--- src/rtl/pipe_hazard_ctrl.sv ---
// Hazard/stall controller for the 5-stage pipeline: register enables and bubbles,
// ID-stage forwarding selects, data-memory wait sequencing with timeout, stall counter.
module pipe_hazard_ctrl #(
  parameter int unsigned MEM_TIMEOUT = 15,
  parameter int unsigned CNT_W       = 32
) (
  input  logic             clock,
  input  logic             reset_0,
  input  logic [4:0]       rs_id,
  input  logic [4:0]       rt_id,
  input  logic             use_rs_id,
  input  logic             use_rt_id,
  input  logic [4:0]       rw_ex,
  input  logic             wreg_ex,
  input  logic             m2reg_ex,
  input  logic [4:0]       rw_me,
  input  logic             wreg_me,
  input  logic             m2reg_me,
  input  logic             mem_req_me,
  input  logic             mem_ack,
  input  logic [4:0]       rw_wb,
  input  logic             wreg_wb,
  input  logic             redirect_ex,
  output logic             en_pc,
  output logic             en_ifid,
  output logic             en_idex,
  output logic             en_exme,
  output logic             en_mewb,
  output logic             bubble_ifid,
  output logic             bubble_idex,
  output logic             bubble_mewb,
  output logic [1:0]       fwd_a,
  output logic [1:0]       fwd_b,
  output logic             mem_err,
  output logic [CNT_W-1:0] stall_cnt
);

  typedef enum logic [0:0] {RUN = 1'b0, MWAIT = 1'b1} state_t;

  localparam logic [7:0] TIMEOUT_C = 8'(MEM_TIMEOUT);

  state_t           state_r, state_nxt_s;
  logic [7:0]       wait_cnt_r, wait_cnt_nxt_s;
  logic             mem_err_r, err_set_s;
  logic [CNT_W-1:0] stall_cnt_r;
  logic             timeout_s, mstall_s, luse_s;

  // ME has priority over WB; register 0 is hardwired and never forwarded.
  function automatic logic [1:0] fwd_sel_f(
    input logic [4:0] r, input logic wme, input logic [4:0] rme, input logic lme,
    input logic wwb, input logic [4:0] rwb
  );
    logic [1:0] sel;
    if (r == 5'd0) begin
      sel = 2'b00;
    end else if (wme && (rme == r)) begin
      sel = lme ? 2'b10 : 2'b01;
    end else if (wwb && (rwb == r)) begin
      sel = 2'b11;
    end else begin
      sel = 2'b00;
    end
    return sel;
  endfunction

  assign timeout_s = (state_r == MWAIT) && (wait_cnt_r == TIMEOUT_C);
  assign mstall_s  = mem_req_me && !mem_ack && !timeout_s;
  assign luse_s    = wreg_ex && m2reg_ex && (rw_ex != 5'd0) &&
                     ((use_rs_id && (rs_id == rw_ex)) || (use_rt_id && (rt_id == rw_ex)));

  // State, wait counter, sticky error flag and saturating stall counter.
  always_ff @(posedge clock or negedge reset_0) begin
    if (!reset_0) begin
      state_r     <= RUN;
      wait_cnt_r  <= 8'd0;
      mem_err_r   <= 1'b0;
      stall_cnt_r <= '0;
    end else begin
      state_r    <= state_nxt_s;
      wait_cnt_r <= wait_cnt_nxt_s;
      if (err_set_s) begin
        mem_err_r <= 1'b1;
      end
      if (!en_pc && (stall_cnt_r != {CNT_W{1'b1}})) begin
        stall_cnt_r <= stall_cnt_r + {{(CNT_W-1){1'b0}}, 1'b1};
      end
    end
  end

  // Next-state logic for the memory wait sequencer.
  always_comb begin
    state_nxt_s    = state_r;
    wait_cnt_nxt_s = wait_cnt_r;
    err_set_s      = 1'b0;
    case (state_r)
      RUN: begin
        if (mem_req_me && !mem_ack) begin
          state_nxt_s    = MWAIT;
          wait_cnt_nxt_s = 8'd1;
        end else begin
          state_nxt_s    = RUN;
          wait_cnt_nxt_s = 8'd0;
        end
      end
      MWAIT: begin
        if (!mem_req_me || mem_ack) begin
          state_nxt_s    = RUN;
          wait_cnt_nxt_s = 8'd0;
        end else if (timeout_s) begin
          state_nxt_s    = RUN;
          wait_cnt_nxt_s = 8'd0;
          err_set_s      = 1'b1;
        end else begin
          state_nxt_s    = MWAIT;
          wait_cnt_nxt_s = wait_cnt_r + 8'd1;
        end
      end
      default: begin
        state_nxt_s    = RUN;
        wait_cnt_nxt_s = 8'd0;
      end
    endcase
  end

  // Pipeline controls: mstall > redirect > load-use > normal; all quiet in reset.
  always_comb begin
    en_pc       = 1'b0;
    en_ifid     = 1'b0;
    en_idex     = 1'b0;
    en_exme     = 1'b0;
    en_mewb     = 1'b0;
    bubble_ifid = 1'b0;
    bubble_idex = 1'b0;
    bubble_mewb = 1'b0;
    fwd_a       = 2'b00;
    fwd_b       = 2'b00;
    if (!reset_0) begin
      en_pc = 1'b0;
    end else begin
      fwd_a = fwd_sel_f(rs_id, wreg_me, rw_me, m2reg_me, wreg_wb, rw_wb);
      fwd_b = fwd_sel_f(rt_id, wreg_me, rw_me, m2reg_me, wreg_wb, rw_wb);
      if (mstall_s) begin
        en_mewb     = 1'b1;
        bubble_mewb = 1'b1;
      end else if (redirect_ex) begin
        {en_pc, en_ifid, en_idex, en_exme, en_mewb} = 5'b11111;
        bubble_ifid = 1'b1;
        bubble_idex = 1'b1;
      end else if (luse_s) begin
        {en_idex, en_exme, en_mewb} = 3'b111;
        bubble_idex = 1'b1;
      end else begin
        {en_pc, en_ifid, en_idex, en_exme, en_mewb} = 5'b11111;
      end
    end
  end

  assign mem_err   = mem_err_r;
  assign stall_cnt = stall_cnt_r;

endmodule

--- config.mk ---
export PLATFORM = ihp-sg13g2
export DESIGN_NAME = pipe_hazard_ctrl
export DESIGN_NICKNAME = d
export VERILOG_FILES = /design/src/rtl/pipe_hazard_ctrl.sv
export SDC_FILE = /design/constraint.sdc
export NUM_CORES = 1
export LEC_CHECK = 0
export BUFFER_PORTS_ARGS = -buffer_cell sg13g2_buf_2
export CORE_UTILIZATION = 45
export CTS_CLUSTER_SIZE = 7
export DETAILED_ROUTE_END_ITERATION = 8
export GPL_ROUTABILITY_DRIVEN = 0
export PLACE_DENSITY_LB_ADDON = 0.15
export SETUP_SLACK_MARGIN = 0.15
export SYNTH_ARGS = -nofsm -noshare
export SYNTH_HDL_FRONTEND = slang
export SYNTH_SLANG_ARGS = --single-unit
--- constraint.sdc ---
create_clock -name clock -period 3.75 [get_ports clock]
set_input_delay 0.375 -clock clock [delete_from_list [all_inputs] [get_ports clock]]
set_output_delay 0.375 -clock clock [all_outputs]
set_load 0.005 [all_outputs]
==> results of run 1 <==
cells in the mapped netlist, types with 4 or more instances:
cell / n
buf_8: 4
and2_1: 20
dfrbpq_1: 42
xor2_1: 30
a21oi_1: 11
nand2_1: 12
inv_1: 9
buf_1: 5
nor4_1: 6
o21ai_1: 5
nor2_1: 10
nand2b_1: 5
nor2b_1: 4
and3_1: 4
and4_1: 6
nand3_1: 22
xnor2_1: 29
nand4_1: 15
area by class of cell:
type | count | area, um^2
clock buffers | 9 | 131
clock inverters | 6 | 32.7
fillers | 576 | 4440
inverters | 9 | 49.0
multi-input cells | 199 | 2260
flip-flops and latches | 42 | 2060
repair buffers | 96 | 844
kinds of logic after synthesis:
kind of cell | synth area share
compound gates | 0.0450
mux | 0.0121
simple gates | 0.253
flops | 0.456
buf+inv | 0.0450
xor+xnor | 0.190
sequential cells by signal, summed over array words and instances (netlist names):
| name | flops |
|---|---|
| mem_err | 1 |
| state_r | 1 |
| stall_cnt | 32 |
| wait_cnt_r | 8 |
where the power goes:
part | switching (mW) | internal, mW
Clock | 0.101 | 0.0929
Sequential | 0.0232 | 0.648
Combinational | 0.0522 | 0.0651
worst min-delay path by stage:
stage	end	slack, ns
after floorplan	wait_cnt_r[0]$_DFF_PN0_	0.26
after global placement	mem_err$_DFFE_PN0P_	0.28
after detailed placement	mem_err$_DFFE_PN0P_	0.28
after CTS	wait_cnt_r[0]$_DFF_PN0_	0.29
after global routing	mem_err$_DFFE_PN0P_	0.30
final	wait_cnt_r[0]$_DFF_PN0_	0.29
metal layers:
layer / vias to the layer above / routed length, um
Metal1: 1127 / -
Metal2: 886 / 4520
Metal3: 10 / 3940
Metal4: 0 / 79
Metal5: - / 0
per-stage QoR:
stage,setup WS [ns],power [mW],utilization,instances
global placement,1.67,0.798,0.531,346
detailed placement,1.61,0.800,0.531,346
floorplan,2.17,0.735,-,261
global route,1.68,1.03,0.547,361
finish,1.86,0.983,0.547,361
CTS,1.85,0.995,0.547,361
layout by cell type, fill, tap and decap left out, types with 12 or more instances in the layout:
master,Yosys,final
dfrbpq_1,42,42
nand2_1,12,12
nand4_1,15,15
and2_1,20,20
nand3_1,22,22
buf_1,5,15
inv_1,9,15
xnor2_1,29,29
buf_2,1,81
xor2_1,30,30
critical path: stages:
cell and delay, ns:
buf_2 0.09, xor2_1 0.11, nor4_1 0.17, a22oi_1 0.13, o21ai_1 0.27, buf_1 0.21, buf_1 0.15, buf_1 0.15
and4_1 0.18, mux2_1 0.16
==> results_dict.tcl, run 1 <==
set metrics [dict create \
    synth_area_leaders "dfrbpq_1 (46%), xor2_1 (9.6%), xnor2_1 (9.3%)" \
    reg2reg_to "stall_cnt[0]$_DFFE_PN0P_" \
    port_buffers 81 \
    holdWs_ns 0.286 \
    tightest_slew_ns 0.329 \
    num_tap_cells 0 \
    setup-tns-final_ns 0 \
    metal4_usage 0 \
    start_util 0.460 \
    worstRegToRegCells 8 \
    r2r-start "stall_cnt[0]$_DFFE_PN0P_" \
    dpl-instance-area_mm2 0.00521 \
    first_global_vias 2165 \
    io_pins 82 \
    fin_skew_ns 0.00494 \
    postCtsHoldBufs 0 \
    drt-initial-drc-count 70 \
    grt_pass1_wl_um 13300 \
    root_buffer "buf_4" \
    cap_violations 0 \
    drc 0 \
    clockBufferDepth 2 \
    p_leak_nw 301 \
    syn_area_mm2 0.00452 \
    hp-start "state_r$_DFF_PN0_" \
    max_slew_margin 0.869 \
    dp_hpwl_um 6930 \
    min_path_cells 1 \
    grt_use_metal3 0.110 \
    grt_overflow 0 \
    max_freq_mhz 528 \
    setup_viol 0 \
    synth_seq_cells 42 \
    die_w_um 135 \
    final_layout_size_suffix_gt1_frac 0.258 \
    rsz0062_at_grt "no" \
    wl_um 8540 \
    regToRegSetupSlack_ns 1.88 \
    synth_warnings 1 \
    firstDrtPassIters 3 \
    endpoint "stall_cnt[30]$_DFFE_PN0P_" \
    yosysSeqAreaShare 0.456 \
    status "finished, final reports clean" \
    htreeDepth 3 \
    end_kind "flop" \
    post_cts_resized 0 \
    startpoint_type "input port" \
    top_usage_layer "Metal2" \
    clk-insertion-delay-late_ns 0.23 \
    synth.distinct_cells 29 \
    drv_fanout 0 \
    yosys.area.top_type "dfrbpq_1" \
    cts_tree "built" \
    rows 26 \
    syn2layout_area_growth_pct 18.9 \
    dieArea_mm2 0.0183 \
    period_share 0.505 \
    cts_sinks 42 \
    final_hold_viol_count 0 \
    synth_nets 298 \
    num_antenna_cells 0 \
    fp.coreArea_mm2 0.00981 \
    netlist.area_leader.share 0.456 \
    vias_per_cell 5.60 \
    cp.arrival_ns 2.00 \
    period_needed_ns 1.89 \
    synthCells 261 \
    crit_start "rt_id[4]" \
    grt_usage 0.0663 \
    grt_max_degree 9 \
    syn_avg_cell_area_um2 17.3 \
    maxSlewViolCount 0 \
    crit_path_max_fanout 8 \
    ant_nets 0 \
    worstSetupPathType "in2reg" \
    powerDensity_mw_per_mm2 183 \
    antenna_found_initial 0 \
    routedWlPerCell_um 23.6 \
    nets 394 \
    dr_total_vias 2023 \
    final_area_mm2 0.00537 \
    cts_buffers 9 \
    ys.flop_type "dfrbpq_1" \
    cp_data_required_time_ns 3.86 \
    hold_path.class "reg2reg" \
    die_h_um 135 \
    vdd_drop_max_v 0.00218 \
    metal2_usage 0.161 \
    post-cts-setup-buffer-count 0 \
    path_clk_slew_ns 0.05 \
]
No activity file was read; power rests on OpenSTA's default activity.
==> inputs of run 2 (changes only) <==
- clock period: 3.75 -> 1.9 ns (I/O delays scaled with it)
==> run 2 against run 1 <==
Net effect: first-iteration DRC count up 20%; highest routed layer unchanged; largest power group unchanged; sequential power increased by 98%; global-route usage is essentially flat; core utilization is 0.41 points higher; largest cell class unchanged.
==> results_dict.tcl, run 2 (synthesized netlist as in run 1, its figures left out) <==
set metrics [dict create \
    clockBufferDepth 2 \
    crit_start "stall_cnt[0]$_DFFE_PN0P_" \
    io_pins 82 \
    crit_path_max_fanout 8 \
    root_buffer "buf_4" \
    drt-initial-drc-count 84 \
    grt_pass1_wl_um 13400 \
    metal4_usage 0 \
    rows 26 \
    dr_total_vias 2056 \
    route.metal4.wl_um 60 \
    dp_hpwl_um 6940 \
    grt_max_degree 9 \
    hp-start "mem_req_me" \
    clk-insertion-delay-late_ns 0.23 \
    die_w_um 135 \
    startpoint_type "flop" \
    worstSetupPathType "reg2reg" \
    drc 0 \
    num_antenna_cells 0 \
    cts_sinks 42 \
    wl_um 8550 \
    fin_skew_ns 0.00601 \
    cp_data_required_time_ns 2.01 \
    hold_path.class "in2reg" \
    period_share 0.841 \
    dpl-instance-area_mm2 0.00522 \
    cts_tree "built" \
    syn2layout_area_growth_pct 19.8 \
    routedWlPerCell_um 23.4 \
    rsz0062_at_grt "no" \
    antenna_found_initial 0 \
    largest_reg_flops 32 \
    maxSlewViolCount 0 \
    grt_usage 0.0664 \
    min_path_cells 3 \
    grt_use_metal3 0.111 \
    max_freq_mhz 626 \
    nets 398 \
    final_layout_size_suffix_gt1_frac 0.266 \
    fp.coreArea_mm2 0.00981 \
    tightest_slew_ns 0.291 \
    metal2_usage 0.160 \
    drv_fanout 0 \
    seq_area_mm2 0.00206 \
    powerDensity_mw_per_mm2 359 \
    r2r-start "stall_cnt[0]$_DFFE_PN0P_" \
    cap_violations 0 \
    wl_metal2_um 4470 \
    cp.arrival_ns 1.71 \
    vias_per_cell 5.63 \
    multi_input_area_mm2 0.00226 \
    port_buffers 81 \
    status "finished, final reports clean" \
    layout_common_cells "buf_2 (83), dfrbpq_1 (42), xor2_1 (30)" \
    num_tap_cells 0 \
    first_global_vias 2219 \
    grt_overflow 0 \
    period_needed_ns 1.60 \
    end_kind "flop" \
    ant_nets 0 \
    final_common_cell "buf_2" \
    nFillCells 566 \
    die_h_um 135 \
    setup_viol 0 \
    htreeDepth 3 \
    start_util 0.460 \
    worstRegToRegCells 7 \
    max_slew_margin 0.884 \
    regToRegSetupSlack_ns 0.30 \
    dieArea_mm2 0.0183 \
    final_area_mm2 0.00541 \
    p_leak_nw 299 \
    setup-tns-final_ns 0 \
    top_usage_layer "Metal2" \
    path_clk_slew_ns 0.05 \
    firstDrtPassIters 4 \
    final_hold_viol_count 0 \
    vdd_drop_max_v 0.00597 \
    wl_metal3_um 4020 \
    postCtsHoldBufs 0 \
    cts_buffers 9 \
]
## run 2: cell count changes in the layout (fill, tap and decap cells not counted)
cell and change:
a21oi_2 +1, and4_1 -1, buf_1 +2, and4_2 +1
a21oi_1 -1, buf_2 +2
## run 2: stage by stage
| step | setup WS, ns | utilization | power [mW] | hold WS (ns) | instances |
|---|---|---|---|---|---|
| after floorplan | 0.493 | - | 1.45 | 0.262 | 261 |
| after global placement | 0.316 | 0.532 | 1.58 | 0.278 | 348 |
| after detailed placement | 0.272 | 0.532 | 1.58 | 0.275 | 348 |
| after CTS | 0.181 | 0.549 | 1.96 | 0.139 | 363 |
| after global routing | 0.150 | 0.551 | 2.03 | 0.138 | 365 |
| final | 0.302 | 0.551 | 1.94 | 0.151 | 365 |
## run 2: area by class of cell
cell class	count	area share
multi-input cells	199	0.418
flip-flops and latches	42	0.380
repair buffers	100	0.162
clock buffers	9	0.0242
inverters	9	0.00906
clock inverters	6	0.00604
## run 2: timing repair
item | CTS | global route
pin swaps | 0 | 2
hold endpoints to repair | 0 | 0
setup buffers | 0 | 2
gates resized for setup | 1 | 2
setup endpoints to repair | 2 | 5
## run 2: final timing paths
check | endpoint
max reg2reg | stall_cnt[23]$_DFFE_PN0P_
max in group asynchronous | stall_cnt[31]$_DFFE_PN0P_
min | wait_cnt_r[0]$_DFF_PN0_
min in group asynchronous | mem_err$_DFFE_PN0P_
min reg2reg | mem_err$_DFFE_PN0P_
max | stall_cnt[23]$_DFFE_PN0P_
## run 2: power by group
group,switching (mW),internal [mW]
sequential,0.0486,1.28
combinational,0.101,0.130
clock,0.201,0.183
## run 2: routing by layer
layer,share of wire,vias to the layer above
Metal1,-,1134
Metal2,0.52,915
Metal5,0,-
Metal3,0.47,7
Metal4,0.0070,0
## run 2: critical path, stage by stage, from the launching register on
cell	delay, ns
dfrbpq_1	0.23
and4_1	0.19
nand4_1	0.22
nor4_2	0.24
and3_1	0.18
buf_1	0.17
nand3_1	0.14
xnor2_1	0.11
==> inputs of run 3 (changes only) <==
- ABC_AREA: default -> 1
- clock period: 1.9 -> 1.68 ns (I/O delays scaled with it)
==> run 3 against run 2 <==
Net effect: core utilization up 10 points; highest routed layer unchanged; the run now ends with setup timing unresolved; critical path type unchanged; total power up 20%; largest power group unchanged; combinational power up 90%; die area up 8.7%; clock power up 15%; hold slack worse by 0.0065 ns; first-iteration DRC count up 57%; global-route usage up 1.6 points.
==> results_dict.tcl, run 3 <==
set metrics [dict create \
    cp_data_required_time_ns 1.79 \
    crit_path_max_fanout 2 \
    final_layout_size_suffix_gt1_frac 0.319 \
    grt_pass1_wl_um 18900 \
    port_buffers 81 \
    dp_hpwl_um 8770 \
    vdd_drop_max_v 0.00661 \
    utilization 0.652 \
    dr_total_vias 2916 \
    first_global_vias 3048 \
    r2r-start "stall_cnt[2]$_DFFE_PN0P_" \
    syn2layout_area_growth_pct 39.2 \
    cap_violations 0 \
    synth_common_cells "nand2_1 (88), inv_1 (44), dfrbpq_1 (42)" \
    yosysMostFrequentCell "nand2_1" \
    status "finished with violations" \
    synth_seq_cells 42 \
    die_w_um 141 \
    setup_viol 32 \
    min_path_cells 4 \
    max_slew_margin 0.909 \
    dieArea_mm2 0.0199 \
    grt_usage 0.0825 \
    postCtsHoldBufs 0 \
    slowest_delay_ns 0.19 \
    synth_warnings 1 \
    p_comb_frac 0.188 \
    max_freq_mhz 407 \
    hp-start "mem_ack" \
    synthCells 372 \
    path_clk_slew_ns 0.04 \
    clk-insertion-delay-late_ns 0.23 \
    largest_reg_flops 32 \
    vias_per_cell 5.11 \
    period_share 1.46 \
    drv_fanout 0 \
    cp_num_buf_inv 21 \
    rows 27 \
    start_util 0.469 \
    slowest_stage "dfrbpq_2" \
    regToRegSetupSlack_ns -0.78 \
    antenna_found_initial 0 \
    num_tap_cells 0 \
    p_clk_frac 0.189 \
    rsz0062_at_grt "yes" \
    synth_nets 409 \
    fp.coreArea_mm2 0.0108 \
    reg2reg_to "stall_cnt[9]$_DFFE_PN0P_" \
    period_needed_ns 2.46 \
    ys.flop_type "dfrbpq_1" \
    hold_end "state_r$_DFF_PN0_" \
    cp.arrival_ns 2.57 \
    internal_power_mw 1.87 \
    p_switching_uw 475 \
    firstDrtPassIters 4 \
    power_mw 2.34 \
    hold_path.class "in2reg" \
    finalWorstSetupSlack_ns -0.778 \
    ant_nets 0 \
    p_leak_nw 271 \
    final_common_cell "buf_1" \
    final_hold_viol_count 0 \
    end_kind "flop" \
    worstSetupPathType "reg2reg" \
    io_pins 82 \
    netlist.area_leader.share 0.407 \
    p_sw_frac 0.203 \
    cts_tree "built" \
    cpMostUsedCell "buf_1" \
    htreeDepth 3 \
    syn_avg_cell_area_um2 13.6 \
    violations "setup timing" \
    yosysSeqAreaShare 0.407 \
    grt_max_degree 9 \
    cts_buffers 9 \
    cts_sinks 42 \
    startpoint_type "flop" \
    clockBufferDepth 2 \
    powerDensity_mw_per_mm2 333 \
    pwr-share-seq 0.623 \
    wl_um 11700 \
    grt_overflow 0 \
    root_buffer "buf_4" \
    drc 0 \
    drt-initial-drc-count 132 \
    maxSlewViolCount 0 \
    worstRegToRegCells 28 \
    routedWlPerCell_um 20.5 \
    synth_area_leaders "dfrbpq_1 (41%), nand2_1 (13%), xnor2_1 (8.9%)" \
    dp_slack_ns -0.673 \
    synth.distinct_cells 23 \
    nets 603 \
    num_antenna_cells 0 \
    cp_top_family "buffers and inverters" \
    fin_skew_ns 0.00499 \
    tightest_slew_ns 0.229 \
    layout_common_cells "buf_1 (98), buf_2 (89), nand2_2 (53)" \
    yosys.area.top_type "dfrbpq_1" \
    syn_area_mm2 0.00505 \
    die_h_um 141 \
]
-- run 3: cell types whose count changed in the layout (fill, tap and decap cells not counted), sizes merged, moves of 4 or more --
cell | before | now
nand2 | 12 | 89
nand2b | 5 | 0
buf | 109 | 206
and2 | 20 | 0
xor2 | 30 | 14
nor2 | 10 | 28
inv | 15 | 50
o21ai | 5 | 9
nor3 | 4 | 23
nor4 | 7 | 3
nand3 | 22 | 38
and4 | 7 | 0
-- run 3: logic make-up after synthesis --
kind of cell,Yosys count,share of synthesized area
DFF,42,0.407
xor gates and xnor gates,45,0.129
AOI/OAI and AO/OA,25,0.0478
and+or+nand+nor,203,0.337
buffers and inverters,57,0.0780
-- run 3: area by class of cell --
class	count	area, um^2
Fill cell	577	3750
Multi-Input combinational cell	273	2810
Sequential cell	42	2060
Timing Repair Buffer	196	1730
Inverter	44	250
Clock buffer	10	138
Clock inverter	6	32.7
-- run 3: worst reg2reg max path: cells and delay by family (launching register included) --
| family | cells | stage delay, ns |
|---|---|---|
| buffers and inverters | 21 | 1.46 |
| and+or+nand+nor | 6 | 0.61 |
| DFF | 1 | 0.19 |
| xor gates and xnor gates | 1 | 0.09 |
-- run 3: worst max path at each step --
stage                     cells after the start                   endpoint                startpoint  slack, ns
after floorplan                              15   stall_cnt[0]$_DFFE_PN0P_  stall_cnt[1]$_DFFE_PN0P_      -0.68
after global placement                       15  stall_cnt[26]$_DFFE_PN0P_  stall_cnt[2]$_DFFE_PN0P_      -0.51
after detailed placement                     15  stall_cnt[28]$_DFFE_PN0P_  stall_cnt[2]$_DFFE_PN0P_      -0.67
after CTS                                    16  stall_cnt[14]$_DFFE_PN0P_  stall_cnt[0]$_DFFE_PN0P_      -0.57
after global routing                         28   stall_cnt[9]$_DFFE_PN0P_  stall_cnt[2]$_DFFE_PN0P_      -0.93
final                                        28   stall_cnt[9]$_DFFE_PN0P_  stall_cnt[2]$_DFFE_PN0P_      -0.78
-- run 3: power groups by stage --
| stage | logic, mW | registers, mW | clock network (mW) |
|---|---|---|---|
| 2_1_floorplan | 0.178 | 1.50 | 0 |
| 3_3_place_gp | 0.392 | 1.47 | 0 |
| 3_5_place_dp | 0.396 | 1.48 | 0 |
| 4_1_cts | 0.419 | 1.46 | 0.454 |
| 5_1_grt | 0.491 | 1.46 | 0.494 |
| 6_report | 0.440 | 1.46 | 0.443 |
-- run 3: routing by layer --
| layer | wire, um | share of wire | track usage | up-vias |
|---|---|---|---|---|
| Metal3 | 4730 | 0.40 | 0.121 | 52 |
| Metal4 | 312 | 0.027 | 0.00164 | 0 |
| Metal1 | - | - | - | 1626 |
| Metal2 | 6670 | 0.57 | 0.219 | 1238 |
| Metal5 | 0 | 0 | 0 | - |
-- run 3: repair_timing --
item / in CTS / in global routing
setup endpoints to repair: 34 / 36
gates resized for setup: 24 / 47
pin swaps: 7 / 8
setup buffers: 49 / 7
-- run 3: stage by stage --
stage               hold WS (ns)  TNS (ns)  instance area (um^2)  std cells
detailed placement         0.280    -20.71                  6160        499
global placement           0.274    -15.68                  6160        499
floorplan                  0.261    -21.19                  5110        372
global route               0.130    -29.14                  7030        571
CTS                        0.150    -17.32                  6790        564
finish                     0.144    -22.36                  7030        571
